Note: the PDK is modified. The flow below ran on ASAP7 with modified .lib files, in which the cells' delays, pin capacitances and power were randomly rescaled. The results are therefore not those of the original ASAP7. The other PDK files (.lef, .gds, wire RC) are unchanged.

<file path="config.mk">
export PLATFORM = asap7
export DESIGN_NAME = hazard_control_unit
export DESIGN_NICKNAME = d
export VERILOG_FILES = /design/src/rtl/pipeline_ctrl_pkg.sv /design/src/rtl/load_use_detector.sv /design/src/rtl/hazard_control_unit.sv
export SDC_FILE = /design/constraint.sdc
export NUM_CORES = 1
export LEC_CHECK = 0
export BC_NLDM_LIB_FILES = /design/modified/asap7sc7p5t_AO_RVT_FF_nldm_211120.lib /design/modified/asap7sc7p5t_INVBUF_RVT_FF_nldm_220122.lib /design/modified/asap7sc7p5t_OA_RVT_FF_nldm_211120.lib /design/modified/asap7sc7p5t_SIMPLE_RVT_FF_nldm_211120.lib /design/modified/asap7sc7p5t_SEQ_RVT_FF_nldm_220123.lib
export BUFFER_PORTS_ARGS = -buffer_cell BUFx4_ASAP7_75t_R
export CORE_AREA = 2 2 6.1 6.3
export CORNER = BC
export CTS_CLUSTER_SIZE = 20
export DETAILED_ROUTE_END_ITERATION = 10
export DIE_AREA = 0 0 8.1 8.3
export PLACE_DENSITY = 0.72
export SLEW_MARGIN = 20
export SYNTH_ARGS = -nofsm -noshare
export SYNTH_HDL_FRONTEND = slang
export SYNTH_SLANG_ARGS = --single-unit
</file>
<file path="constraint.sdc">
# times in ps, capacitances in fF
create_clock -name clock -period 210 [get_ports clock]
set_input_delay 42 -clock clock [delete_from_list [all_inputs] [get_ports clock]]
set_output_delay 42 -clock clock [all_outputs]
set_load 2 [all_outputs]
</file>
<file path="src/rtl/pipeline_ctrl_pkg.sv">
// rtl/pipeline_ctrl_pkg.sv - shared constants for the pipeline hazard control slice
//
// Holds the FSM state encoding, the default register-address width, the
// zero-register constant and a helper sizing the memory-wait counter.

package pipeline_ctrl_pkg;

  localparam logic [0:0] STATE_RUN      = 1'b0;
  localparam logic [0:0] STATE_MEM_WAIT = 1'b1;

  localparam int DEFAULT_REG_ADDR_W = 5;

  // Register 0 is hard-wired to zero, so a load targeting it never creates a hazard.
  localparam logic [4:0] ZERO_REG = 5'd0;

  // Width of a down-counter able to hold 'latency', never narrower than 1 bit.
  function automatic int cnt_width(input int latency);
    int w;
    w = $clog2(latency + 1);
    return (w < 1) ? 1 : w;
  endfunction

endpackage

</file>
<file path="src/rtl/load_use_detector.sv">
// rtl/load_use_detector.sv - combinational load-use hazard comparator
//
// Ports:
//   mem_read  : instruction in EX is a load
//   ex_rt     : load destination register in EX
//   id_rs     : source register 1 of instruction in ID
//   id_rt     : source register 2 of instruction in ID
//   hit       : ID instruction consumes the result of the load in EX

module load_use_detector
  import pipeline_ctrl_pkg::*;
#(
  parameter int REG_ADDR_W = DEFAULT_REG_ADDR_W
) (
  input  logic                  mem_read,
  input  logic [REG_ADDR_W-1:0] ex_rt,
  input  logic [REG_ADDR_W-1:0] id_rs,
  input  logic [REG_ADDR_W-1:0] id_rt,
  output logic                  hit
);

  logic targets_zero;
  logic rs_match;
  logic rt_match;

  assign targets_zero = (ex_rt == REG_ADDR_W'(ZERO_REG));
  assign rs_match     = (ex_rt == id_rs);
  assign rt_match     = (ex_rt == id_rt);

  assign hit = mem_read && !targets_zero && (rs_match || rt_match);

endmodule

</file>
<file path="src/rtl/hazard_control_unit.sv">
// rtl/hazard_control_unit.sv - 5-stage pipeline sequencer (stall, flush, memory freeze)
//
// Optional feature macro: HAZARD_STATS_EN (adds Stall_Count / Flush_Count).
//
// Ports:
//   clock, reset             : pipeline clock (rising edge), async active-high reset
//   ID_EX_MemRead, ID_EX_Rt  : load in EX and its destination register
//   IF_ID_Rs, IF_ID_Rt       : source registers of the instruction in ID
//   Branch_Taken             : branch resolved taken in MEM
//   Mem_Access               : instruction in MEM is a load/store
//   PC_Write, *_Write        : PC and pipeline-register load enables
//   IF_ID/ID_EX/EX_MEM_clear : synchronous bubble-insertion clears
//   Stall                    : PC is held this cycle
//   Stall_Count, Flush_Count : (HAZARD_STATS_EN only) wrapping event counters

module hazard_control_unit
  import pipeline_ctrl_pkg::*;
#(
  parameter int MEM_LATENCY = 2,
  parameter int REG_ADDR_W  = DEFAULT_REG_ADDR_W
) (
  input  logic                  clock,
  input  logic                  reset,
  input  logic                  ID_EX_MemRead,
  input  logic [REG_ADDR_W-1:0] ID_EX_Rt,
  input  logic [REG_ADDR_W-1:0] IF_ID_Rs,
  input  logic [REG_ADDR_W-1:0] IF_ID_Rt,
  input  logic                  Branch_Taken,
  input  logic                  Mem_Access,
  output logic                  PC_Write,
  output logic                  IF_ID_Write,
  output logic                  ID_EX_Write,
  output logic                  EX_MEM_Write,
  output logic                  MEM_WB_Write,
  output logic                  IF_ID_clear,
  output logic                  ID_EX_clear,
  output logic                  EX_MEM_clear,
  output logic                  Stall
`ifdef HAZARD_STATS_EN
  ,
  output logic [31:0]           Stall_Count,
  output logic [31:0]           Flush_Count
`endif
);

  localparam int CNT_W = cnt_width(MEM_LATENCY);
  localparam logic [CNT_W-1:0] WAIT_INIT = CNT_W'((MEM_LATENCY > 0) ? MEM_LATENCY - 1 : 0);

  logic [0:0]       state;
  // In MEM_WAIT this holds the number of frozen cycles still to come,
  // counting the current one, so the access costs MEM_LATENCY cycles in total.
  logic [CNT_W-1:0] wait_cnt;
  logic             mem_served;
  logic             load_use_hit;
  logic             freeze_req;
  logic             in_run;

  load_use_detector #(
    .REG_ADDR_W (REG_ADDR_W)
  ) u_load_use_detector (
    .mem_read (ID_EX_MemRead),
    .ex_rt    (ID_EX_Rt),
    .id_rs    (IF_ID_Rs),
    .id_rt    (IF_ID_Rt),
    .hit      (load_use_hit)
  );

  assign in_run     = (state == STATE_RUN);
  // mem_served stops the same access from freezing again once its wait is over.
  assign freeze_req = (MEM_LATENCY > 0) && Mem_Access && !mem_served;

  always_comb begin
    PC_Write     = 1'b1;
    IF_ID_Write  = 1'b1;
    ID_EX_Write  = 1'b1;
    EX_MEM_Write = 1'b1;
    MEM_WB_Write = 1'b1;
    IF_ID_clear  = 1'b0;
    ID_EX_clear  = 1'b0;
    EX_MEM_clear = 1'b0;

    if (reset) begin
      PC_Write     = 1'b0;
      IF_ID_Write  = 1'b0;
      ID_EX_Write  = 1'b0;
      EX_MEM_Write = 1'b0;
      MEM_WB_Write = 1'b0;
      IF_ID_clear  = 1'b1;
      ID_EX_clear  = 1'b1;
      EX_MEM_clear = 1'b1;
    end else if (!in_run) begin
      PC_Write     = 1'b0;
      IF_ID_Write  = 1'b0;
      ID_EX_Write  = 1'b0;
      EX_MEM_Write = 1'b0;
      MEM_WB_Write = 1'b0;
    end else if (Branch_Taken) begin
      // Discard the three wrong-path instructions behind the branch at once.
      IF_ID_clear  = 1'b1;
      ID_EX_clear  = 1'b1;
      EX_MEM_clear = 1'b1;
    end else if (freeze_req) begin
      PC_Write     = 1'b0;
      IF_ID_Write  = 1'b0;
      ID_EX_Write  = 1'b0;
      EX_MEM_Write = 1'b0;
      MEM_WB_Write = 1'b0;
    end else if (load_use_hit) begin
      // Hold PC and IF/ID, inject one bubble into EX; older stages drain.
      PC_Write     = 1'b0;
      IF_ID_Write  = 1'b0;
      ID_EX_clear  = 1'b1;
    end

    Stall = !reset && !PC_Write;
  end

  always_ff @(posedge clock or posedge reset) begin
    if (reset) begin
      state      <= STATE_RUN;
      wait_cnt   <= '0;
      mem_served <= 1'b0;
    end else if (in_run) begin
      if (EX_MEM_Write) begin
        mem_served <= 1'b0;
      end
      if (!Branch_Taken && freeze_req) begin
        if (MEM_LATENCY == 1) begin
          mem_served <= 1'b1;
        end else begin
          state    <= STATE_MEM_WAIT;
          wait_cnt <= WAIT_INIT;
        end
      end
    end else begin
      if (wait_cnt <= CNT_W'(1)) begin
        state      <= STATE_RUN;
        wait_cnt   <= '0;
        mem_served <= 1'b1;
      end else begin
        wait_cnt <= wait_cnt - CNT_W'(1);
      end
    end
  end

`ifdef HAZARD_STATS_EN
  always_ff @(posedge clock or posedge reset) begin
    if (reset) begin
      Stall_Count <= '0;
      Flush_Count <= '0;
    end else begin
      if (Stall) begin
        Stall_Count <= Stall_Count + 32'd1;
      end
      if (in_run && Branch_Taken) begin
        Flush_Count <= Flush_Count + 32'd1;
      end
    end
  end
`endif

endmodule

</file>
<file path="asap7_excerpts/config.mk">
# Excerpt of asap7/config.mk
# The design's config.mk overrides what is set with ?=.
export DONT_USE_CELLS          = *x1p*_ASAP7* *xp*_ASAP7*
export DONT_USE_CELLS          += SDF* ICG*
export IO_PLACER_H             ?= M4
export IO_PLACER_V             ?= M5
export PLACE_DENSITY ?= 0.60
export MIN_ROUTING_LAYER       ?= M2
export MIN_CLK_ROUTING_LAYER   ?= M4
export MAX_ROUTING_LAYER       ?= M7
</file>
<file path="asap7_excerpts/tech.lef">
# Excerpt of asap7/lef/asap7_tech_1x_201209.lef
LAYER M2
  TYPE ROUTING ;
  DIRECTION HORIZONTAL ;
  WIDTH 0.018 ;
  PITCH 0.045 0.036 ;
END M2
LAYER M3
  TYPE ROUTING ;
  DIRECTION VERTICAL ;
  PITCH 0.036 ;
  WIDTH 0.018 ;
END M3
LAYER M4
  TYPE ROUTING ;
  DIRECTION HORIZONTAL ;
  PITCH 0.048 ;
  WIDTH 0.024 ;
END M4
LAYER M5
  TYPE ROUTING ;
  DIRECTION VERTICAL ;
  PITCH 0.048 ;
  WIDTH 0.024 ;
END M5
LAYER M6
  TYPE ROUTING ;
  DIRECTION HORIZONTAL ;
  PITCH 0.064 ;
  WIDTH 0.032 ;
END M6
LAYER M7
  TYPE ROUTING ;
  DIRECTION VERTICAL ;
  PITCH 0.064 ;
  WIDTH 0.032 ;
  TYPE ROUTING ;
  DIRECTION VERTICAL ;
END M7
# Excerpt of asap7/lef/asap7sc7p5t_28_R_1x_220121a.lef
SITE asap7sc7p5t
  CLASS CORE ;
  SIZE 0.054 BY 0.270 ;
END asap7sc7p5t
</file>
<file path="asap7_excerpts/setRC.tcl">
# Excerpt of asap7/setRC.tcl
# kohm/um and fF/um, for estimates until the routed wires are extracted.
set_layer_rc -layer M2 -resistance 4.62311E-02 -capacitance 1.84542E-01
set_layer_rc -layer M3 -resistance 3.63251E-02 -capacitance 1.53955E-01
set_layer_rc -layer M4 -resistance 2.03083E-02 -capacitance 1.89434E-01
set_layer_rc -layer M5 -resistance 1.93005E-02 -capacitance 1.71593E-01
set_layer_rc -layer M6 -resistance 1.18619E-02 -capacitance 1.76146E-01
set_layer_rc -layer M7 -resistance 1.25311E-02 -capacitance 1.47030E-01
set_wire_rc -signal -resistance 3.23151E-02 -capacitance 1.73323E-01
set_wire_rc -clock -resistance 5.13971E-02 -capacitance 1.44549E-01
</file>
<file path="asap7_excerpts/modified/cells.lib">
/* modified .lib (not the original values) */
/* Excerpt of the modified library that the flow read. It holds, for a selection of cell families,
   the type with the most instances after synthesis of run 1. Some cells of the worst setup path
   after synthesis of run 1 are included. Delay tables are given for some arcs of that path, cut to
   the rows and columns near its slews and loads. Where several tables fit an arc's edges, the
   slowest sets its delay; tables that set no delay on this path are left out. The other tables are
   samples, cut to their first index points. Units and nominal conditions, the same in each file,
   are given once. Other cells, attributes and tables are omitted. */
/* /design/modified/asap7sc7p5t_AO_RVT_FF_nldm_211120.lib (modified) */
library (asap7sc7p5t_AO_RVT_FF_nldm_211120) {
  delay_model : table_lookup;
  capacitive_load_unit (1,ff);
  leakage_power_unit : "1pW";
  time_unit : "1ps";
  voltage_unit : "1V";
  input_threshold_pct_fall : 50;
  input_threshold_pct_rise : 50;
  nom_voltage : 0.77;
  output_threshold_pct_fall : 50;
  output_threshold_pct_rise : 50;
  slew_lower_threshold_pct_fall : 10;
  slew_lower_threshold_pct_rise : 10;
  slew_upper_threshold_pct_fall : 90;
  slew_upper_threshold_pct_rise : 90;
  lu_table_template (delay_template_7x7_x1) {
    variable_1 : input_net_transition;
    variable_2 : total_output_net_capacitance;
  }
  cell (AO21x1_ASAP7_75t_R) {
    area : 0.08748;
    leakage_power () {
      value : 88.5763;
    }
    pin (Y) {
      direction : output;
      function : "(A1 * A2) + (B)";
    }
    pin (A1) {
      direction : input;
      capacitance : 0.669609;
    }
    pin (A2) {
      direction : input;
      capacitance : 0.684907;
    }
    pin (B) {
      direction : input;
      capacitance : 0.68522;
    }
  }
  cell (AOI211x1_ASAP7_75t_R) {
    area : 0.17496;
    pin (Y) {
      direction : output;
      function : "(!A1 * !B * !C) + (!A2 * !B * !C)";
      timing () {
        related_pin : "A1";
        timing_sense : negative_unate;
        timing_type : combinational;
        cell_fall (delay_template_7x7_x1) {
          index_1 ("10, 20, 40");
          index_2 ("1.44, 2.88");
          values ( \
            "14.2344, 19.787", \
            "16.0685, 21.6012", \
            "19.1261, 25.2359" \
          );
        }
      }
    }
    pin (A1) {
      direction : input;
      capacitance : 0.989032;
    }
    pin (A2) {
      direction : input;
      capacitance : 1.07676;
    }
    pin (B) {
      direction : input;
      capacitance : 1.05308;
    }
    pin (C) {
      direction : input;
      capacitance : 1.14445;
    }
  }
}
/* /design/modified/asap7sc7p5t_INVBUF_RVT_FF_nldm_220122.lib (modified) */
library (asap7sc7p5t_INVBUF_RVT_FF_nldm_211120) {
  lu_table_template (delay_template_7x7_x1) {
    variable_1 : input_net_transition;
    variable_2 : total_output_net_capacitance;
  }
  cell (BUFx2_ASAP7_75t_R) {
    area : 0.0729;
    leakage_power () {
      value : 87.8484;
    }
    pin (Y) {
      direction : output;
      function : "A";
      timing () {
        related_pin : "A";
        timing_sense : positive_unate;
        timing_type : combinational;
        cell_fall (delay_template_7x7_x1) {
          index_1 ("10, 20, 40, 80");
          index_2 ("1.44, 2.88, 5.76");
          values ( \
            "21.1965, 24.3156, 29.6541", \
            "25.6036, 28.735, 34.0773", \
            "32.3075, 35.6213, 41.1458", \
            "41.6431, 45.2157, 50.8924" \
          );
        }
      }
    }
    pin (A) {
      direction : input;
      capacitance : 0.657828;
    }
  }
  cell (INVx1_ASAP7_75t_R) {
    area : 0.04374;
    leakage_power () {
      value : 24.4622;
    }
    pin (Y) {
      direction : output;
      function : "!A";
      timing () {
        related_pin : "A";
        timing_sense : negative_unate;
        timing_type : combinational;
        cell_rise (delay_template_7x7_x1) {
          index_1 ("5, 10");
          index_2 ("0.72, 1.44");
          values ( \
            "5.14806, 7.10554", \
            "6.61307, 8.77241" \
          );
        }
      }
    }
    pin (A) {
      direction : input;
      capacitance : 0.772599;
    }
  }
}
/* /design/modified/asap7sc7p5t_OA_RVT_FF_nldm_211120.lib (modified) */
library (asap7sc7p5t_OA_RVT_FF_nldm_211120) {
  lu_table_template (delay_template_7x7_x1) {
    variable_1 : input_net_transition;
    variable_2 : total_output_net_capacitance;
  }
  power_lut_template (power_template_7x7_x1) {
    variable_1 : input_transition_time;
    variable_2 : total_output_net_capacitance;
  }
  cell (OA21x2_ASAP7_75t_R) {
    area : 0.10206;
    leakage_power () {
      value : 60.3804;
    }
    pin (Y) {
      direction : output;
      function : "(A1 * B) + (A2 * B)";
      timing () {
        related_pin : "A1";
        timing_sense : positive_unate;
        timing_type : combinational;
        cell_rise (delay_template_7x7_x1) {
          index_1 ("5, 10, 20");
          index_2 ("1.44, 2.88");
          values ( \
            "18.9361, 22", \
            "20.7055, 23.7701", \
            "24.0979, 27.1309" \
          );
        }
      }
      internal_power () {
        related_pin : "B";
        when : "(!A1 * A2)";
        rise_power (power_template_7x7_x1) {
          index_1 ("5, 10");
          index_2 ("1.44, 2.88");
          values ( \
            "0.161403, 0.168872", \
            "0.157017, 0.163991" \
          );
        }
      }
    }
    pin (A1) {
      direction : input;
      capacitance : 0.599806;
    }
    pin (A2) {
      direction : input;
      capacitance : 0.629035;
    }
    pin (B) {
      direction : input;
      capacitance : 0.617231;
    }
  }
}
/* /design/modified/asap7sc7p5t_SIMPLE_RVT_FF_nldm_211120.lib (modified) */
library (asap7sc7p5t_SIMPLE_RVT_FF_nldm_250407) {
  lu_table_template (delay_template_7x7) {
    variable_1 : input_net_transition;
    variable_2 : total_output_net_capacitance;
  }
  power_lut_template (power_template_7x7) {
    variable_1 : input_transition_time;
    variable_2 : total_output_net_capacitance;
  }
  cell (AND2x2_ASAP7_75t_R) {
    area : 0.08748;
    cell_leakage_power : 54.8337;
    leakage_power () {
      value : 54.8337;
    }
    pin (Y) {
      direction : output;
      function : "(A * B)";
      timing () {
        related_pin : "A";
        timing_sense : positive_unate;
        timing_type : combinational;
        cell_rise (delay_template_7x7) {
          index_1 ("5, 10");
          index_2 ("1.44, 2.88");
          values ( \
            "12.021, 14.0794", \
            "12.8234, 14.8798" \
          );
        }
      }
    }
    pin (A) {
      direction : input;
      capacitance : 0.52594;
    }
    pin (B) {
      direction : input;
      capacitance : 0.53662;
    }
  }
  cell (NAND2x1_ASAP7_75t_R) {
    area : 0.08748;
    cell_leakage_power : 53.3066;
    leakage_power () {
      value : 53.3066;
    }
    pin (Y) {
      direction : output;
      function : "(!A) + (!B)";
      timing () {
        related_pin : "A";
        timing_sense : negative_unate;
        timing_type : combinational;
        cell_rise (delay_template_7x7) {
          index_1 ("10, 20");
          index_2 ("0.72, 1.44, 2.88");
          values ( \
            "13.2455, 16.0856, 21.6108", \
            "17.335, 20.7142, 26.4572" \
          );
        }
      }
    }
    pin (A) {
      direction : input;
      capacitance : 0.949502;
    }
    pin (B) {
      direction : input;
      capacitance : 0.950884;
    }
  }
  cell (NOR2x1_ASAP7_75t_R) {
    area : 0.08748;
    cell_leakage_power : 27.5237;
    leakage_power () {
      value : 27.5237;
    }
    pin (Y) {
      direction : output;
      function : "(!A * !B)";
      timing () {
        related_pin : "A";
        timing_sense : negative_unate;
        timing_type : combinational;
        cell_rise (delay_template_7x7) {
          index_1 ("5, 10, 20");
          index_2 ("0.72, 1.44");
          values ( \
            "10.1594, 12.9879", \
            "11.9842, 14.903", \
            "14.3352, 17.8152" \
          );
        }
      }
    }
    pin (A) {
      direction : input;
      capacitance : 0.958707;
    }
    pin (B) {
      direction : input;
      capacitance : 0.971687;
    }
  }
  cell (OR5x1_ASAP7_75t_R) {
    area : 0.11664;
    cell_leakage_power : 58.0817;
    leakage_power () {
      value : 58.0817;
    }
    pin (Y) {
      direction : output;
      function : "(A) + (B) + (C) + (D) + (E)";
      timing () {
        related_pin : "E";
        timing_sense : positive_unate;
        timing_type : combinational;
        cell_fall (delay_template_7x7) {
          index_1 ("5, 10");
          index_2 ("0.72, 1.44");
          values ( \
            "35.6044, 39.1922", \
            "36.5486, 40.1275" \
          );
        }
      }
    }
    pin (A) {
      direction : input;
      capacitance : 0.55032;
    }
    pin (B) {
      direction : input;
      capacitance : 0.506804;
    }
    pin (C) {
      direction : input;
      capacitance : 0.50486;
    }
    pin (D) {
      direction : input;
      capacitance : 0.505254;
    }
    pin (E) {
      direction : input;
      capacitance : 0.5448;
    }
  }
  cell (TIEHIx1_ASAP7_75t_R) {
    area : 0.04374;
    cell_leakage_power : 0.614041;
    leakage_power () {
      value : 0.614041;
    }
    pin (H) {
      direction : output;
      function : "1";
    }
  }
  cell (XOR2x2_ASAP7_75t_R) {
    area : 0.16038;
    cell_leakage_power : 132.485;
    leakage_power () {
      value : 132.485;
    }
    pin (Y) {
      direction : output;
      function : "(A * !B) + (!A * B)";
      timing () {
        related_pin : "B";
        timing_sense : negative_unate;
        timing_type : combinational;
        when : "A";
        cell_fall (delay_template_7x7) {
          index_1 ("5, 10, 20");
          index_2 ("1.44, 2.88, 5.76");
          values ( \
            "19.8904, 22.1095, 25.9501", \
            "20.8428, 23.0632, 26.9036", \
            "22.4056, 24.632, 28.4674" \
          );
        }
      }
      internal_power () {
        related_pin : "B";
        rise_power (power_template_7x7) {
          index_1 ("5, 10, 20");
          index_2 ("1.44, 2.88");
          values ( \
            "0.721985, 0.729526", \
            "0.715149, 0.724213", \
            "0.711277, 0.71978" \
          );
        }
      }
    }
    pin (A) {
      direction : input;
      capacitance : 1.0257;
    }
    pin (B) {
      direction : input;
      capacitance : 1.11419;
    }
  }
}
/* /design/modified/asap7sc7p5t_SEQ_RVT_FF_nldm_220123.lib (modified) */
library (asap7sc7p5t_SEQ_RVT_FF_nldm_220123) {
  lu_table_template (delay_template_7x7) {
    variable_1 : input_net_transition;
    variable_2 : total_output_net_capacitance;
  }
  power_lut_template (passive_power_template_7x1) {
    variable_1 : input_transition_time;
  }
  cell (DFFASRHQNx1_ASAP7_75t_R) {
    area : 0.37908;
    leakage_power () {
      value : 104.869;
    }
    pin (QN) {
      direction : output;
      function : "IQN";
      timing () {
        related_pin : "CLK";
        timing_sense : non_unate;
        timing_type : rising_edge;
        cell_rise (delay_template_7x7) {
          index_1 ("5, 10");
          index_2 ("0.72, 1.44");
          values ( \
            "28.8162, 31.5711", \
            "29.998, 32.7608" \
          );
        }
      }
    }
    pin (CLK) {
      direction : input;
      capacitance : 0.578625;
      internal_power () {
        when : "(!D * !RESETN * !SETN * !QN)";
        rise_power (passive_power_template_7x1) {
          index_1 ("5, 10, 20");
          values ( \
            "0.22746, 0.224169, 0.220981" \
          );
        }
      }
    }
    pin (D) {
      direction : input;
      capacitance : 0.716943;
    }
    pin (RESETN) {
      direction : input;
      capacitance : 0.923345;
    }
    pin (SETN) {
      direction : input;
      capacitance : 1.33913;
    }
    ff (IQN,IQNN) {
      clear : "!SETN";
      clocked_on : "CLK";
      next_state : "!D";
      preset : "!RESETN";
    }
  }
}
</file>
# results with the modified .lib
== Cells and area after synthesis of run 1, for the excerpt's cell types ==
Instances and area
  XOR2x2: number 9, total area 1.443 um^2
  INVx1: number 6, total area 0.262 um^2
  DFFASRHQNx1: number 4, total area 1.516 um^2
  BUFx2: number 4, total area 0.292 um^2
  OA21x2: number 3, total area 0.306 um^2
  OR5x1: number 2, total area 0.233 um^2
  AND2x2: number 2, total area 0.175 um^2
  AO21x1: number 2, total area 0.175 um^2
  NAND2x1: number 2, total area 0.175 um^2
  NOR2x1: number 2, total area 0.175 um^2
  AOI211x1: number 1, total area 0.175 um^2
  TIEHIx1: number 1, total area 0.044 um^2
  other types (10): number 10, total area 1.327 um^2
  total: number 48, total area 6.299 um^2

== Cell delays on the worst setup path before layout of run 1 ==
Ideal clock, no wire load.
Start of the path
  path kind: in2out
  input arrival: 42.0 ps
Arcs
  XOR2x2: pins B -> Y, edges rise -> fall, input transition 0.0 ps, load capacitance 0.54 fF, arc delay 17.6 ps, output arrival 59.6 ps
  OR5x1: pins E -> Y, edges fall -> fall, input transition 6.5 ps, load capacitance 0.92 fF, arc delay 36.9 ps, output arrival 96.4 ps
  NAND2x1: pins A -> Y, edges fall -> rise, input transition 14.1 ps, load capacitance 2.25 fF, arc delay 21.1 ps, output arrival 117.6 ps
  AOI211x1: pins A1 -> Y, edges rise -> fall, input transition 27.7 ps, load capacitance 2.66 fF, arc delay 22.1 ps, output arrival 139.7 ps
  BUFx2: pins A -> Y, edges fall -> fall, input transition 33.0 ps, load capacitance 2.00 fF, arc delay 31.2 ps, output arrival 170.9 ps
At the end point
  data arrival time: 170.9 ps
  required time: 168.0 ps
  slack: -2.9 ps

# results with the modified .lib
==> results of run 1 <==
## power groups by stage
stage                     logic [W]  clock network, W  registers [W]
after floorplan           0.0000796                 0      0.0000444
after global placement     0.000116                 0      0.0000469
after detailed placement   0.000118                 0      0.0000469
after CTS                  0.000136         0.0000285      0.0000475
after global routing       0.000151         0.0000307      0.0000474
final                      0.000145         0.0000283      0.0000459
## critical path: stages
cell      delay (ps)
BUFx12f           14
XOR2x2            19
OR5x1             37
NAND2x1           22
AOI211x1          22
BUFx4f            28
## worst min-delay path by stage
stage,end,startpoint,cells after the start,slack [ps]
after floorplan,wait_cnt[1]$_DFFE_PP0P_,wait_cnt[1]$_DFFE_PP0P_,1,36
after detailed placement,wait_cnt[1]$_DFFE_PP0P_,wait_cnt[1]$_DFFE_PP0P_,1,39
final,wait_cnt[1]$_DFFE_PP0P_,wait_cnt[1]$_DFFE_PP0P_,1,38
after global placement,wait_cnt[1]$_DFFE_PP0P_,wait_cnt[1]$_DFFE_PP0P_,1,38
after CTS,wait_cnt[1]$_DFFE_PP0P_,wait_cnt[1]$_DFFE_PP0P_,1,39
after global routing,wait_cnt[1]$_DFFE_PP0P_,wait_cnt[1]$_DFFE_PP0P_,1,40
## synth_stat cells
library cell and count:
AND2x2 2, AND3x1 1, AO21x1 2, AO21x2 1, AO31x2 1, AO32x2 1, AOI211x1 1, BUFx2 4
DFFASRHQNx1 4, INVx1 6, NAND2x1 2, NOR2x1 2, NOR2x2 1, OA211x2 1, OA21x2 3, OAI22x1 1
OR3x1 1, OR4x1 1, OR5x1 2, TIEHIx1 1, XOR2x1 1, XOR2x2 9
## kinds of logic (layout without fill, tap and decap cells)
logic type,after synthesis,count (layout),share of synthesized area (%)
flip-flops,4,4,24.07
AO/OA/AOI/OAI,11,11,21.99
other,1,4,0.6944
XOR/XNOR,10,10,25.69
AND/OR/NAND/NOR,12,12,18.75
buffers and inverters,10,41,8.796
## per-stage QoR
step	area, um2	instances	power [W]	TNS [ps]	util (%)
global placement	9.958	106	0.0001633	-114.2	61.53
detailed placement	9.958	106	0.0001645	-120.8	61.53
finish	11.53	112	0.0002196	-55.11	71.26
CTS	11.20	110	0.0002124	-74.90	69.19
floorplan	6.444	51	0.0001240	-1.465	-
global route	11.53	112	0.0002296	-87.63	71.26
## state kept, by name (all words and copies together), names as in the netlist
name / cells
wait_cnt: 2
mem_served: 1
state: 1
## final cells by class
| type | count | area share, % |
|---|---|---|
| clock buffer | 3 | 1.896 |
| inverter | 6 | 2.402 |
| multi-input combinational | 33 | 36.28 |
| sequential | 4 | 13.15 |
| tap | 30 | 7.585 |
| tie | 4 | 1.517 |
| timing repair buffer | 32 | 37.17 |
## layout by cell type, fill, tap and decap left out, drive strengths merged
master / count
OA21: 3
AO21: 3
OA211: 1
NAND2: 2
TIEHI: 4
AO32: 1
OR4: 1
NOR2: 3
BUF: 35
INV: 6
OAI22: 1
AND3: 1
AND2: 2
DFFASRHQN: 4
AO31: 1
OR5: 2
OR3: 1
AOI211: 1
XOR2: 10
## layer usage
| metal | global-route usage [%] | up-vias | part of all wire (%) |
|---|---|---|---|
| M1 | - | 222 | - |
| M2 | 6.380 | 299 | 34 |
| M3 | 5.617 | 40 | 41 |
| M4 | 1.740 | 20 | 9.7 |
| M5 | 3.734 | 2 | 15 |
| M6 | 0 | 2 | 0 |
| M7 | 0 | - | 0 |
## repair_timing
action	in CTS	in global routing
setup buffers	1	2
resized for setup	34	3
pin swaps	14	2
gates cloned	0	0
endpoints found under the hold margin	0	0
setup endpoints to repair	7	7
==> impl_results.md, run 1 <==
- Status: complete, but fails checks
- Violated checks: setup timing
- M2 wire length: 62 um
- ANT nets after route: 0
- Fin crit share: 108.5%
- DR vias/cell: 5.223
- Max frequency: 4390 MHz
- Via count: 585
- Post-Syn Instances: 48
- PnR worst setup slack: -17.81 ps
- DRT iter0 DRCs: 7
- Hold crit path type: flip-flop to flip-flop
- Synth area leaders: DFFASRHQNx1, XOR2x2, OA21x2, BUFx2, INVx1
- Netlist cell types: 22
- DR pass1 iterations: 2
- Reg power frac: 20.9%
- Hpwl dp: 158.6 um
- Top cell type's share of synthesized area: 24.07%
- Initial Util: 38.92%
- Average size of a mapped cell: 0.1312 um2
- Total grt overflow: 0
- Reg-to-reg critical path endpoint: mem_served$_DFFE_PP0P_
- Core box area: 16.18 um2
- Minimum clock period: 227.8 ps
- CP required: 168 ps
- First-pass GRT wire length: 289 um
- CTS Hold Bufs: 0
- M3 WL post-DR: 76 um
- Pre-CTS WS: -31.61 ps
- Die Y-Extent: 8.300 um
- Synth Warn #: 1
- Drt total wl: 185 um
- Synth area leader: DFFASRHQNx1
- H-tree Lvls: 1
- Hold Vio Cnt, Final: 0
- Clk root buf: BUFx2
- Vias in the first global route: 579
- Synthesized flop and latch total: 4
- Remaining DRCs: 0
- Fin. max-slew vios: 0
- Maximum clock path buffer count: 2
- Area grow syn2layout: 83.09%
- Peak supply drop: 4284 uV
- Row Count: 15
- Maxcap violations: 0
- CP endpoint kind: output pin
- Largest net degree at the start of global routing: 8
- Share of layout cells above drive strength 1: 67.07%
- Worst slew pin tran: 33.62 ps
- RSZ-0062 raised after global routing: true
- Cell Pwr Density: 19050 nW/um2
- Final Wtd Congestion: 0.4873
- Switching Share: 42.47%
- Comb pwr share: 66.2%
- Final setup violation count: 4
- Cts bufs inserted: 3
- DR WL M4: 18 um
- Storage cell area: 1.516 um2
- Multi-input logic area: 4.184 um2
- # clock sinks: 4
- Crit Path Max Fanout: 3
- R2R Path Start: state$_DFF_PP0_
- CTS tree: built
- PortBufs: 28
- Total track usage: 3.477%
- R2r setup slk: 55 ps
- DIE AREA: 67.23 um2
- Clock Latency Late Sink: 38 ps
- Worst clock skew: 1.749 ps
- Nets@finish: 104
- I/O Pins: 29
- Critical path endpoint: PC_Write
- Leakage: 6.688 nW
- Seq/Total Area, Yosys: 24.07%
- Internal power: 0.0001263 W
- Die W: 8.100 um
- Worst relative slew slack: 89.49%
- Wire length per cell: 1.652 um
- Inserted Diodes: 0
- Synth Cell Area: 6.299 um2
- Worst Setup Start Kind: primary input
- Crit path from: ID_EX_Rt[4]
- R2R depth: 5
- Filler Cell Count: 91
- WP data arrival: 186 ps
- Final hold slack: 38.35 ps
- Net Sw Power: 0.00009329 W
- Reg clk slew, reported paths: 11 ps
- Crit Path Class: primary input to output pin
- Part of the power in the clock network: 12.9%
No activity file was read; power rests on OpenSTA's default activity.
==> inputs of run 2 (changes only) <==
--- a/config.mk
+++ b/config.mk
@@ -6,9 +6,10 @@
 export NUM_CORES = 1
 export LEC_CHECK = 0
 export BC_NLDM_LIB_FILES = /design/modified/asap7sc7p5t_AO_RVT_FF_nldm_211120.lib /design/modified/asap7sc7p5t_INVBUF_RVT_FF_nldm_220122.lib /design/modified/asap7sc7p5t_OA_RVT_FF_nldm_211120.lib /design/modified/asap7sc7p5t_SIMPLE_RVT_FF_nldm_211120.lib /design/modified/asap7sc7p5t_SEQ_RVT_FF_nldm_220123.lib
-export BUFFER_PORTS_ARGS = -buffer_cell BUFx4_ASAP7_75t_R
+export BUFFER_PORTS_ARGS = -buffer_cell BUFx2_ASAP7_75t_R
 export CORE_AREA = 2 2 6.1 6.3
 export CORNER = BC
+export CTS_BUF_LIST = BUFx2_ASAP7_75t_R
 export CTS_CLUSTER_SIZE = 20
 export DETAILED_ROUTE_END_ITERATION = 10
 export DIE_AREA = 0 0 8.1 8.3
==> constraint.sdc (replaced) <==
# times in ps, capacitances in fF
create_clock -name clock -period 210 [get_ports clock]
set_input_delay 42 -clock clock [delete_from_list [all_inputs] [get_ports clock]]
set_output_delay 42 -clock clock [all_outputs]
set_load 0.5 [all_outputs]
# results with the modified .lib
==> run 2 against run 1 <==
Effect of this change:
- the flow still finishes with violations (setup timing)
- clock power fell by 5%
- worst setup slack improved by 8.6 ps
- global-route usage fell by 0.39 points
- fmax rose by 3.9%
- wire length fell by 6.5%
- non-clock buffer count fell by 1
- clock skew fell by 0.41 ps
- core utilization fell by 6.5 points
- register-to-register slack improved by 4 ps
- critical path depth did not move
==> impl_results.md, run 2 (synthesis gave the netlist of run 1 again) <==
- Status: complete, but fails checks
- Violated checks: setup timing
- Switching Share: 41.38%
- Filler Cell Count: 86
- Maximum clock path buffer count: 2
- Wire length per cell: 1.559 um
- Nets@finish: 103
- Most frequent cells in the layout: BUFx3, BUFx2, XOR2x2
- Cts bufs inserted: 3
- Minimum clock period: 219.2 ps
- Worst Setup Start Kind: primary input
- DIE AREA: 67.23 um2
- Final setup violation count: 4
- Global Route M4 Usage: 1.740%
- ANT nets after route: 0
- Hold crit path type: primary input to async pin
- CTS Hold Bufs: 0
- Clk root buf: BUFx2
- DR vias/cell: 5.054
- Worst clock skew: 1.341 ps
- CTS tree: built
- Peak supply drop: 3653 uV
- CP required: 168 ps
- Largest Register: wait_cnt
- PortBufs: 28
- Global routing's busiest layer: M3
- First-pass GRT wire length: 259 um
- # clock sinks: 4
- Vias in the first global route: 540
- Comb pwr share: 61.7%
- Cell Pwr Density: 18280 nW/um2
- Maxcap violations: 0
- Commonest non-fill, non-tap cell in the layout: BUFx3
- Grt M2 use: 4.831%
- PnR worst setup slack: -9.186 ps
- DR pass1 iterations: 2
- Remaining DRCs: 0
- Die Y-Extent: 8.300 um
- Total grt overflow: 0
- Placed inst area: 9.054 um2
- H-tree Lvls: 1
- Max reg flops: 2
- Inserted Diodes: 0
- Net Sw Power: 0.00007932 W
- Design area: 10.48 um2
- Drt total wl: 173 um
- Largest net degree at the start of global routing: 8
- Reg clk slew, reported paths: 10 ps
- M3 usage: 5.525%
- Share of layout cells above drive strength 1: 66.67%
- Crit Path Class: primary input to output pin
- Pre-CTS WS: -17.99 ps
- Final Wtd Congestion: 0.4908
- Final Core Density: 64.77%
- Worst relative slew slack: 89.06%
- Reg power frac: 24.2%
- Row Count: 15
- Fin crit share: 104.4%
- Core box area: 16.18 um2
- Biggest regs: wait_cnt x2, mem_served x1, state x1
- Multi-input logic area: 4.184 um2
- Storage cell area: 1.516 um2
- I/O Pins: 29
- Internal power: 0.0001124 W
- Worst slew pin tran: 35.00 ps
- Leakage: 5.579 nW
- DRT iter0 DRCs: 15
- Via count: 561
- Crit Path Max Fanout: 3
- Total track usage: 3.092%
- CP endpoint kind: output pin
- Hpwl dp: 147.8 um
- Fin. max-slew vios: 0
- RSZ-0062 raised after global routing: true
- Area grow syn2layout: 66.42%
- WP data arrival: 177 ps
- Die W: 8.100 um
- Max frequency: 4562 MHz
- Clock Latency Late Sink: 38 ps
- Hold Vio Cnt, Final: 0
- Initial Util: 38.92%
- Part of the power in the clock network: 14.0%
## run 2: cell count changes in the layout (fill, tap and decap cells not counted), sizes merged
cell,previous run,this run
BUF,35,34
## run 2: worst max-delay path: stages
cell and delay [ps]:
BUFx12f 14, XOR2x2 19, OR5x1 37, NAND2x1 22, AOI211x1 18, BUFx3 24
## run 2: layout make-up
cell class | count | area share, %
Tap cell | 30 | 8.345
Clock buffer | 3 | 2.086
Multi-Input combinational cell | 33 | 39.92
Inverter | 6 | 2.643
Sequential cell | 4 | 14.46
Tie cell | 4 | 1.669
Timing Repair Buffer | 31 | 30.88
## run 2: power by group through the flow
stage                      Clock, W  Sequential [W]  Combinational (W)
after floorplan                   0       0.0000444          0.0000691
after global routing      0.0000295       0.0000478           0.000124
final                     0.0000269       0.0000465           0.000118
after CTS                 0.0000269       0.0000466           0.000110
after global placement            0       0.0000459          0.0000945
after detailed placement          0       0.0000461          0.0000950
## run 2: per-layer routing
layer / part of all wire, % / wire (um)
M3: 42 / 73
M4: 9.2 / 16
M6: 0 / 0
M5: 20 / 34
M7: 0 / 0
M2: 28 / 49
## run 2: repair_timing
action / in CTS / in global routing
gates resized for setup: 25 / 8
pin swaps: 8 / 7
setup buffers: 2 / 1
gates cloned: 0 / 0
setup endpoints to repair: 7 / 7
## run 2: stage by stage
stage          power [W]  setup TNS, ps  hold slack, ps  instances
2_1_floorplan  0.0001134              0           36.10         51
3_3_place_gp   0.0001404         -62.48           37.39        105
3_5_place_dp   0.0001411         -68.37           39.47        105
4_1_cts        0.0001835         -42.91           30.12        110
5_1_grt        0.0002007         -47.55           30.66        111
6_report       0.0001917         -30.90           29.75        111
## run 2: path summary, 6_finish.rpt
path / slack, ps / depth (start not counted) / start / endpoint
setup / recovery: -9 / 6 / ID_EX_Rt[4] / IF_ID_Write
min in group clock: 41 / 1 / wait_cnt[1]$_DFFE_PP0P_ / wait_cnt[1]$_DFFE_PP0P_
hold reg to reg: 41 / 1 / wait_cnt[1]$_DFFE_PP0P_ / wait_cnt[1]$_DFFE_PP0P_
max in group asynchronous: 168 / 2 / reset / wait_cnt[0]$_DFFE_PP0P_
hold / removal: 30 / 2 / reset / state$_DFF_PP0_
setup reg to reg: 60 / 5 / state$_DFF_PP0_ / mem_served$_DFFE_PP0P_
==> inputs of run 3 (changes only) <==
--- a/config.mk
+++ b/config.mk
@@ -13,7 +13,7 @@
 export CTS_CLUSTER_SIZE = 20
 export DETAILED_ROUTE_END_ITERATION = 10
 export DIE_AREA = 0 0 8.1 8.3
-export PLACE_DENSITY = 0.72
+export PLACE_DENSITY = 0.71
 export SLEW_MARGIN = 20
 export SYNTH_ARGS = -nofsm -noshare
 export SYNTH_HDL_FRONTEND = slang
# results with the modified .lib
==> run 3 against run 2 <==
Effect of this change:
- the flow still finishes with violations (setup timing)
- sequential power is 1% lower
- first-iteration DRC count shrank 80%
- via count shrank 1.4%
- critical endpoint is now PC_Write
- largest cell class unchanged
==> impl_results.md, run 3 (synthesis gave the netlist of run 1 again) <==
- Drt total wl: 172 um
- Violated checks: setup timing
- H-tree Lvls: 1
- Fin. max-slew vios: 0
- R2R depth: 6
- Via count: 553
- Biggest regs: wait_cnt x2, mem_served x1, state x1
- DR pass1 iterations: 2
- Minimum clock period: 219.1 ps
- Wire length per cell: 1.550 um
- Pre-CTS WS: -19.04 ps
- Hpwl dp: 147.1 um
- Maximum clock path buffer count: 2
- Die Y-Extent: 8.300 um
- CP required: 168 ps
- DR vias/cell: 4.982
- Fin crit share: 104.3%
- Maxcap violations: 0
- Worst clock skew: 1.410 ps
- Crit Path Class: primary input to output pin
- Largest Register: wait_cnt
- TNS Setup: -31.70 ps
- Nets@finish: 103
- Remaining DRCs: 0
- Worst Setup Start Kind: primary input
- Vias in the first global route: 565
- Clk root buf: BUFx2
- Cell Pwr Density: 18210 nW/um2
- Non-filler cells, final: 111
- Initial Util: 38.92%
- Final setup violation count: 4
- # clock sinks: 4
- Cts bufs inserted: 3
- DRT iter0 DRCs: 3
- Area grow syn2layout: 68.97%
- PnR worst setup slack: -9.077 ps
- Most frequent cells in the layout: BUFx3, BUFx2, XOR2x2
- CTS tree: built
- Clock Latency Late Sink: 37 ps
- Total power: 0.0001939 W
- Max reg flops: 2
- Total grt overflow: 0
- Row Count: 15
- First-pass GRT wire length: 265 um
- Dpl cells: 105
- I/O Pins: 29
- Final Wtd Congestion: 0.4826
- Status: complete, but fails checks
- Reg clk slew, reported paths: 10 ps
- DIE AREA: 67.23 um2
- Hold crit path type: primary input to async pin
- Die W: 8.100 um
- Hold Vio Cnt, Final: 0
- Peak supply drop: 3568 uV
- RSZ-0062 raised after global routing: true
- Leakage: 5.754 nW
- Max frequency: 4565 MHz
- Commonest non-fill, non-tap cell in the layout: BUFx3
- Share of layout cells above drive strength 1: 66.67%
- Total track usage: 3.143%
- Inserted Diodes: 0
- Final hold slack: 30.29 ps
- Largest net degree at the start of global routing: 8
- CP endpoint kind: output pin
- ANT nets after route: 0
- Worst relative slew slack: 88.85%
- Core box area: 16.18 um2
- Worst slew pin tran: 35.68 ps
- Crit Path Max Fanout: 3
- WP data arrival: 177 ps
- PortBufs: 28
-- run 3: cell types whose count changed in the layout (fill, tap and decap cells not counted) --
cell | before | now
BUFx2 | 13 | 12
BUFx4f | 1 | 2
BUFx6f | 2 | 1
BUFx12f | 3 | 4
-- run 3: report_power, final --
part           internal [W]  leakage, nW  switching (W)   total, W
clock             0.0000147        0.132      0.0000121  0.0000268
combinational     0.0000712         5.38      0.0000498   0.000121
sequential        0.0000289        0.247      0.0000171  0.0000460
-- run 3: final cells by class --
type,instances,area (um2)
tie,4,0.1750
multi-input combinational,33,4.184
inverter,6,0.2770
clock buffer,3,0.2187
timing repair buffer,31,3.397
tap,30,0.8748
fill,96,5.540
sequential,4,1.516
-- run 3: what timing repair did --
| action | CTS | global route |
|---|---|---|
| pin swaps | 12 | 8 |
| hold buffers | 0 | 0 |
| resized for setup | 30 | 6 |
| setup buffers | 1 | 2 |
| endpoints found under the hold margin | 0 | 0 |
| endpoints found under the setup margin | 7 | 7 |
-- run 3: path summary, 6_finish.rpt --
kind / startpoint / end / slack, ps
setup / recovery: IF_ID_Rt[1] / PC_Write / -9
hold / removal: reset / wait_cnt[1]$_DFFE_PP0P_ / 30
setup reg to reg: state$_DFF_PP0_ / wait_cnt[1]$_DFFE_PP0P_ / 54
hold reg to reg: wait_cnt[1]$_DFFE_PP0P_ / wait_cnt[1]$_DFFE_PP0P_ / 38
max in group asynchronous: reset / mem_served$_DFFE_PP0P_ / 167
min in group clock: wait_cnt[1]$_DFFE_PP0P_ / wait_cnt[1]$_DFFE_PP0P_ / 38
-- run 3: critical path, cell delays in order --
cell and delay [ps]:
BUFx3 14, XOR2x2 19, OR5x1 37, NAND2x1 22, AOI211x1 18, BUFx3 24
-- run 3: per-layer routing --
| metal | up-vias | global-route usage [%] | routed length [um] |
|---|---|---|---|
| M6 | 0 | 0 | 0 |
| M4 | 17 | 2.040 | 22 |
| M2 | 273 | 5.602 | 59 |
| M7 | - | 0 | 0 |
| M3 | 43 | 5.339 | 65 |
| M5 | 0 | 2.738 | 25 |
| M1 | 220 | - | - |
-- run 3: metrics by stage --
stage	utilization [%]	cell area (um2)
after floorplan	-	6.430
after global placement	55.95	9.054
after detailed placement	55.95	9.054
after CTS	63.42	10.26
after global routing	65.77	10.64
final	65.77	10.64
